`config.mk`:
```
export PLATFORM = ihp-sg13g2
export DESIGN_NAME = fsm_packer_boxer
export DESIGN_NICKNAME = d
export VERILOG_FILES = /design/src/rtl/fsm_packer_boxer.sv
export SDC_FILE = /design/constraint.sdc
export NUM_CORES = 1
export LEC_CHECK = 0
export BUFFER_PORTS_ARGS = -buffer_cell sg13g2_buf_2
export CAP_MARGIN = 20
export CORE_MARGIN = 20
export CORE_UTILIZATION = 31
export DETAILED_ROUTE_END_ITERATION = 6
export HOLD_SLACK_MARGIN = 0.15
export MAX_ROUTING_LAYER = Metal4
export REMOVE_ABC_BUFFERS = 1
export SYNTH_ARGS = -nofsm -noshare
export SYNTH_HDL_FRONTEND = slang
export SYNTH_SLANG_ARGS = --single-unit
```
`constraint.sdc`:
```
create_clock -name clk -period 1 [get_ports clk]
set_input_delay 0.1 -clock clk [delete_from_list [all_inputs] [get_ports clk]]
set_output_delay 0.1 -clock clk [all_outputs]
set_load 0.005 [all_outputs]
```
`src/rtl/fsm_packer_boxer.sv`:
```
// Packs sealed-product pulses into boxes of BOX_SIZE, ejects each full box,
// waits for its removal and counts completed boxes. Bad arrivals set a sticky error.
module fsm_packer_boxer #(
    parameter int unsigned BOX_SIZE     = 6,
    parameter int unsigned EJECT_CYCLES = 4,
    parameter int unsigned CNT_W        = 8
) (
    input  logic             clk,
    input  logic             rst_n,
    input  logic             sealed_valid,
    input  logic             box_present,
    output logic             sealed_ready,
    output logic             packing,
    output logic             ejecting,
    output logic             drop_err,
    output logic [3:0]       item_count,
    output logic [CNT_W-1:0] box_count,
    output logic [1:0]       state_indicator
);

    localparam int unsigned ITEM_W = 4;
    localparam logic [ITEM_W-1:0] BOX_FULL   = ITEM_W'(BOX_SIZE);
    localparam logic [ITEM_W-1:0] EJECT_LOAD = ITEM_W'(EJECT_CYCLES - 1);

    typedef enum logic [1:0] {
        S_IDLE        = 2'b00,
        S_FILL        = 2'b01,
        S_EJECT       = 2'b10,
        S_WAIT_REMOVE = 2'b11
    } state_t;

    state_t            state;
    logic [ITEM_W-1:0] eject_cnt;
    logic              accept;
    logic              drop;

    // Ready is the one combinational output: it gates the same-cycle accept.
    assign sealed_ready    = (state == S_FILL) && box_present && (item_count < BOX_FULL);
    assign accept          = sealed_valid && sealed_ready;
    assign drop            = sealed_valid && !sealed_ready;
    assign state_indicator = state;

    always_ff @(posedge clk) begin
        if (!rst_n) begin
            state      <= S_IDLE;
            packing    <= 1'b0;
            ejecting   <= 1'b0;
            drop_err   <= 1'b0;
            item_count <= '0;
            box_count  <= '0;
            eject_cnt  <= '0;
        end else begin
            if (drop) begin
                drop_err <= 1'b1;
            end
            case (state)
                S_IDLE: begin
                    item_count <= '0;
                    if (box_present) begin
                        state   <= S_FILL;
                        packing <= 1'b1;
                    end
                end
                S_FILL: begin
                    if (!box_present) begin
                        // Partial box pulled away: its contents are lost.
                        state      <= S_IDLE;
                        packing    <= 1'b0;
                        item_count <= '0;
                        drop_err   <= 1'b1;
                    end else if (accept) begin
                        item_count <= item_count + ITEM_W'(1);
                        if ((item_count + ITEM_W'(1)) == BOX_FULL) begin
                            state     <= S_EJECT;
                            packing   <= 1'b0;
                            ejecting  <= 1'b1;
                            box_count <= box_count + CNT_W'(1);
                            eject_cnt <= EJECT_LOAD;
                        end
                    end
                end
                S_EJECT: begin
                    if (eject_cnt == '0) begin
                        state      <= S_WAIT_REMOVE;
                        ejecting   <= 1'b0;
                        item_count <= '0;
                    end else begin
                        eject_cnt <= eject_cnt - ITEM_W'(1);
                    end
                end
                S_WAIT_REMOVE: begin
                    // Only a removal lets a new box start; a lingering box is ignored.
                    if (!box_present) begin
                        state <= S_IDLE;
                    end
                end
                default: begin
                    state <= S_IDLE;
                end
            endcase
        end
    end

endmodule
```
==> impl_metrics.csv, run 1 <==
group,metric,value,unit
cts,numClockSinks,21,
global_route,grt_pass1_wl,6610,um
cts,clock_path_buffers,2,
global_route,overflow,0,
synthesis,ys_ff_latch,21,
floorplan,die_y,120,um
worst_setup_path,rr_endpoint,"box_count[6]$_SDFFE_PN0P_",
placement,hpwl,3320,um
synthesis,synth_cell_type_count,25,
cts,path_clk_slew,50,ps
floorplan,coreArea,6020,um2
sta,tightest_slew,196,ps
floorplan,dieArea,14400,um2
cts,insertion_delay,190,ps
worst_setup_path,setup.worst_path.start,"item_count[1]$_SDFFE_PN0P_",
sta,drv_fanout,0,
sta,fin_crit,1080,ps
worst_setup_path,ff2ff_path_depth,6,
worst_setup_path,cp-end-kind,"flip-flop",
worst_setup_path,worst-r2r-setup-slack,-80,ps
synthesis,synth_seq_area_share,51.8,%
cts,cts_root_buf,"buf_4",
global_route,grt_pass1_vias,1037,
sta,setup_viol,9,
worst_setup_path,crit_arrival,1160,ps
run_status,status,"finished with violations",
power,finalPower,1.60,mW
worst_setup_path,crit_path_start_kind,"flip-flop",
global_route,grt_usage,5.80,%
synthesis,yosysWarnings,1,
sta,timing.final.ws_setup,-80.3,ps
sta,relSlewSlack,92.2,%
cells_and_area,final_core_util,44.2,%
cells_and_area,layout_common_cells,"26 x buf_1, 25 x buf_2, 21 x dfrbpq_1, 21 x tiehi",
power,ir_drop,3.93,mV
cells_and_area,final_common_cell,"buf_1",
cells_and_area,syn2layout_area_growth,34.2,%
route,vias_per_cell,5.57,
global_route,grt_max_degree,9,
flow_run,cap_violations,0,
route,drt_first_pass_iters,4,
placement,dp.cells,184,
worst_hold_path,min_path_type,"in2reg",
synthesis,syn_area_per_cell,16.4,um2
route,wirelength,4220,um
power,cellPowerDensity,602,nW/um2
sta,fmax,0.926,GHz
cells_and_area,num_antenna_cells,0,
sta,rsz0062_at_grt,"yes",
floorplan,io-pin-count,22,
route,vias,1114,
placement,place.gp.congestion,0.562,
route,antenna_left,0,
floorplan,n_tap_cell,0,
cts,cts_made_buffers,5,
cells_and_area,nNetsFinal,203,
route,wl_per_cell,21.1,um
sta,report.final.slew_viol_count,0,
worst_setup_path,rr_startpoint,"item_count[1]$_SDFFE_PN0P_",
global_route,antenna_found_initial,0,
cts,cts_tree,"built",
power,p_leak,214,nW
worst_setup_path,crit_fanout,3,
worst_setup_path,cp.required,1080,ps
worst_setup_path,crit_path_end,"box_count[6]$_SDFFE_PN0P_",
sta,tns,-392,ps
cells_and_area,stdcell_count,200,
floorplan,start_util,33.0,%
synthesis,synth_flop_cell,"dfrbpq_1",
worst_setup_path,worst-setup-path-type,"reg2reg",
cells_and_area,drive_gt1_share,17.5,%
sta,finalCritPeriodShare,108,%
placement,portBuffers,21,
route,route.detailed.drc,0,
synthesis,syn_inst,121,
run_status,violations,"negative setup slack",
sta,hold_viol_final,0,
floorplan,rows,20,
synthesis,synth.cell_area,1980,um2
floorplan,dieWidth,120,um
sta,fin_skew,4.44,ps
cells_and_area,fillCellCount,395,
cts,htreeDepth,2,
route,drtIter0Drc,105,
[worst min-delay path by stage]
stage	from	end	cells after the start
after floorplan	rst_n	drop_err$_SDFF_PN0_	1
after global placement	packing$_SDFFE_PN0P_	packing$_SDFFE_PN0P_	2
after detailed placement	eject_cnt[3]$_SDFFE_PN0P_	eject_cnt[3]$_SDFFE_PN0P_	2
after CTS	sealed_valid	drop_err$_SDFF_PN0_	4
after global routing	sealed_valid	drop_err$_SDFF_PN0_	4
final	sealed_valid	drop_err$_SDFF_PN0_	4
[sequential cells by signal, summed over array words and instances, names as in the netlist]
signal           count
box_count            8
eject_cnt            4
item_count           4
state_indicator      2
drop_err             1
ejecting             1
packing              1
[stage by stage]
stage          hold slack (ps)  setup WS [ps]  area [um2]
3_3_place_gp               301           8.61        2480
6_report                   186          -80.3        2660
4_1_cts                    174          -44.0        2600
3_5_place_dp               306          -35.4        2480
2_1_floorplan              187           -186        2110
5_1_grt                    198           -154        2660
[cell usage after synthesis (4+ instances only)]
cell | number | area, um2
o21ai_1 | 15 | 136
a21oi_1 | 16 | 145
nand2_1 | 7 | 50.8
and2_1 | 5 | 45.4
or3_1 | 5 | 63.5
nor2_1 | 6 | 43.5
nand3b_1 | 4 | 50.8
inv_1 | 11 | 59.9
nor3_1 | 4 | 36.3
dfrbpq_1 | 21 | 1030
[logic make-up after synthesis]
| kind of cell | count (synthesis) | synth area share [%] |
|---|---|---|
| other | 1 | 0.366 |
| AO/OA/AOI/OAI | 32 | 14.7 |
| buffers and inverters | 13 | 4.11 |
| flip-flops | 21 | 51.8 |
| multiplexers | 3 | 2.74 |
| AND/OR/NAND/NOR | 50 | 25.5 |
| XOR/XNOR | 1 | 0.731 |
[power breakdown]
group	switching [mW]	total (mW)	internal (mW)
Combinational	0.0389	0.0650	0.0261
Sequential	0.00347	1.15	1.14
Clock	0.199	0.393	0.193
Total	0.241	1.60	1.36
[worst max-delay path, stage by stage, from the launching register on]
cell      delay (ps)
dfrbpq_1         180
nand3b_1         140
buf_1            100
or4_1            210
buf_1             90
nor3_2            80
mux2_1           180
[layout make-up]
| type | instances | area [um2] | share of cell area (%) |
|---|---|---|---|
| clock buffers | 5 | 72.6 | 2.72 |
| clock inverters | 3 | 16.3 | 0.613 |
| inverters | 11 | 59.9 | 2.25 |
| multi-input cells | 86 | 887 | 33.3 |
| flip-flops and latches | 21 | 1030 | 38.6 |
| tie cells | 21 | 152 | 5.72 |
| repair buffers | 53 | 446 | 16.8 |
[layer usage]
metal   part of all wire (%)  GRT usage (%)  routed length (um)  vias to the layer above
Metal5                     0              -                   0                        -
Metal4                   5.9          0.403                 250                        0
Metal3                    33           4.54                1380                       52
Metal2                    61           12.9                2590                      475
Metal1                     -              -                   -                      587
[repair_timing]
item | in CTS | in global routing
pin swaps | 6 | 5
hold buffers | 1 | 0
resized for setup | 0 | 5
setup endpoints to repair | 8 | 17
hold endpoints to repair | 5 | 0
setup buffers | 2 | 7
Power figures use the tool's default switching activity.
==> run 2: changes to the inputs <==
Settings changed: CAP_MARGIN 20 to 10, CORE_UTILIZATION 31 to 25.
Clock period 1 ns to 1.2 ns, I/O delays scaled along.
==> run 2 against run 1 <==
The flow now finishes without violations. Setup slack improved by 190 ps. Clock skew is essentially flat. Critical path depth is 1 lower. Clock power is 17% lower. Register-to-register slack improved by 190 ps. Global-route usage is 1.0 points lower. Sequential power shrank 17%. Non-clock buffer count shrank 19. Final cell count is 9.5% lower. Routed wire length is 6.5% lower. Fmax is 0.67% lower. Largest power group unchanged. Highest routed layer unchanged.
==> impl_metrics.csv, run 2 (synthesis results as in run 1) <==
group,metric,value,unit
cts,cts_tree,"built",
floorplan,coreArea,7380,um2
cells_and_area,final_common_cell,"buf_2",
worst_hold_path,min_path_type,"in2reg",
worst_setup_path,worst-path-buf-inv,1,
cells_and_area,largest_reg_flops,8,
placement,portBuffers,21,
worst_setup_path,crit_fanout,7,
floorplan,io-pin-count,22,
worst_setup_path,crit_arrival,1150,ps
floorplan,start_util,26.9,%
worst_setup_path,cp_slowest_cell,"or4_1",
route,vias,967,
route,wl_per_cell,21.8,um
worst_setup_path,worst-r2r-setup-slack,110,ps
cells_and_area,largest_registers,"box_count (8), eject_cnt (4), item_count (4)",
worst_setup_path,worst-setup-path-type,"reg2reg",
floorplan,n_tap_cell,0,
cells_and_area,drive_gt1_share,15.5,%
route,wirelength,3950,um
cells_and_area,final_core_util,33.8,%
power,finalPower,1.33,mW
run_status,status,"finished clean",
cells_and_area,nNetsFinal,184,
power,cellPowerDensity,535,nW/um2
worst_hold_path,hold_path.startpoint,"box_present",
cells_and_area,fillCellCount,507,
power,p_leak,310,nW
route,drt_first_pass_iters,4,
worst_setup_path,rr_endpoint,"box_count[7]$_SDFFE_PN0P_",
power,ir_drop,1.99,mV
global_route,overflow,0,
cts,numClockSinks,21,
floorplan,dieWidth,129,um
route,route.detailed.drc,0,
flow_run,cap_violations,0,
worst_setup_path,crit_cells,5,
cts,post_cts_resized,0,
cells_and_area,layout_common_cells,"22 x buf_2, 21 x dfrbpq_1, 21 x tiehi, 16 x a21oi_1, 15 x o21ai_1",
global_route,grt_max_degree,9,
cts,htreeDepth,2,
cells_and_area,num_antenna_cells,0,
global_route,grt_pass1_vias,979,
sta,drv_fanout,0,
sta,fin_crit,1090,ps
global_route,antenna_found_initial,0,
cts,cts_root_buf,"buf_4",
sta,setup_viol,0,
worst_setup_path,setup.worst_path.start,"item_count[1]$_SDFFE_PN0P_",
worst_setup_path,crit_path_start_kind,"flip-flop",
sta,fin_skew,4.19,ps
sta,fmax,0.919,GHz
worst_setup_path,crit_path_end,"box_count[7]$_SDFFE_PN0P_",
floorplan,rows,22,
cts,cts_made_buffers,5,
worst_setup_path,crit_chain,"nand3b_1, or4_1, buf_1, or3_1, a21oi_1",
cts,insertion_delay,190,ps
placement,place.gp.congestion,0.597,
cells_and_area,multi_input_area,867,um2
cells_and_area,syn2layout_area_growth,25.6,%
sta,relSlewSlack,90.4,%
cells_and_area,top_register,"box_count",
route,antenna_left,0,
worst_setup_path,slowest_delay,230,ps
floorplan,dieArea,16700,um2
global_route,grt_pass1_wl,6090,um
global_route,grt_usage,4.77,%
sta,hold_viol_final,0,
cells_and_area,area.sequential,1030,um2
route,drtIter0Drc,62,
cts,path_clk_slew,50,ps
worst_setup_path,ff2ff_path_depth,5,
cts,clock_path_buffers,2,
worst_setup_path,cpLargestDelayFamily,"simple AND/OR/NAND/NOR gates",
sta,report.final.slew_viol_count,0,
worst_setup_path,cp-end-kind,"flip-flop",
worst_setup_path,rr_startpoint,"item_count[1]$_SDFFE_PN0P_",
route,vias_per_cell,5.34,
sta,finalCritPeriodShare,90.6,%
placement,hpwl,3120,um
floorplan,die_y,129,um
worst_setup_path,cp.required,1270,ps
sta,tightest_slew,241,ps
-- run 2: cell count changes in the layout (fill, tap and decap cells not counted) --
cell,previous run,this run
a21oi_1,15,16
a21oi_2,1,0
buf_1,26,11
buf_2,25,22
buf_4,6,5
nor3_1,2,4
nor3_2,2,0
-- run 2: routing by layer --
metal	share of wire (%)	wire (um)	vias up	GRT usage (%)
Metal3	46	1820	8	5.76
Metal2	53	2100	417	8.25
Metal5	0	0	-	-
Metal1	-	-	542	-
Metal4	0.84	33	0	0
-- run 2: final cells by class --
| class | count | area share (%) |
|---|---|---|
| Clock buffer | 5 | 2.91 |
| Clock inverter | 3 | 0.655 |
| Inverter | 11 | 2.40 |
| Multi-Input combinational cell | 86 | 34.8 |
| Sequential cell | 21 | 41.3 |
| Tie cell | 21 | 6.11 |
| Timing Repair Buffer | 34 | 11.9 |
-- run 2: report_power, final --
part	internal, mW	total, mW	switching [mW]
Clock	0.161	0.328	0.166
Combinational	0.0195	0.0502	0.0308
Sequential	0.952	0.956	0.00336
-- run 2: worst min-delay path by stage --
| stage | slack [ps] | to | cells past startpoint |
|---|---|---|---|
| 2_1_floorplan | 210 | drop_err$_SDFF_PN0_ | 1 |
| 3_3_place_gp | 290 | eject_cnt[3]$_SDFFE_PN0P_ | 2 |
| 3_5_place_dp | 310 | eject_cnt[3]$_SDFFE_PN0P_ | 2 |
| 4_1_cts | 180 | state_indicator[0]$_SDFFE_PN0P_ | 3 |
| 5_1_grt | 200 | state_indicator[0]$_SDFFE_PN0P_ | 3 |
| 6_report | 190 | state_indicator[0]$_SDFFE_PN0P_ | 3 |
-- run 2: worst min-delay path, cell delays in order --
cell	delay, ps
buf_2	80
a21oi_1	100
nor2_1	50
-- run 2: stage by stage --
step	worst slack [ps]	setup TNS [ps]	instances	hold slack [ps]	cell area [um2]
after floorplan	13.9	0	139	207	2110
after global placement	116	0	171	293	2380
after detailed placement	101	0	171	306	2380
after CTS	93.4	0	180	185	2490
after global routing	-8.13	-8.13	181	201	2490
final	112	0	181	190	2490
-- run 2: timing repair --
item	CTS	global route
setup endpoints to repair	0	1
endpoints found under the hold margin	3	0
hold buffers	1	0
setup buffers	0	1
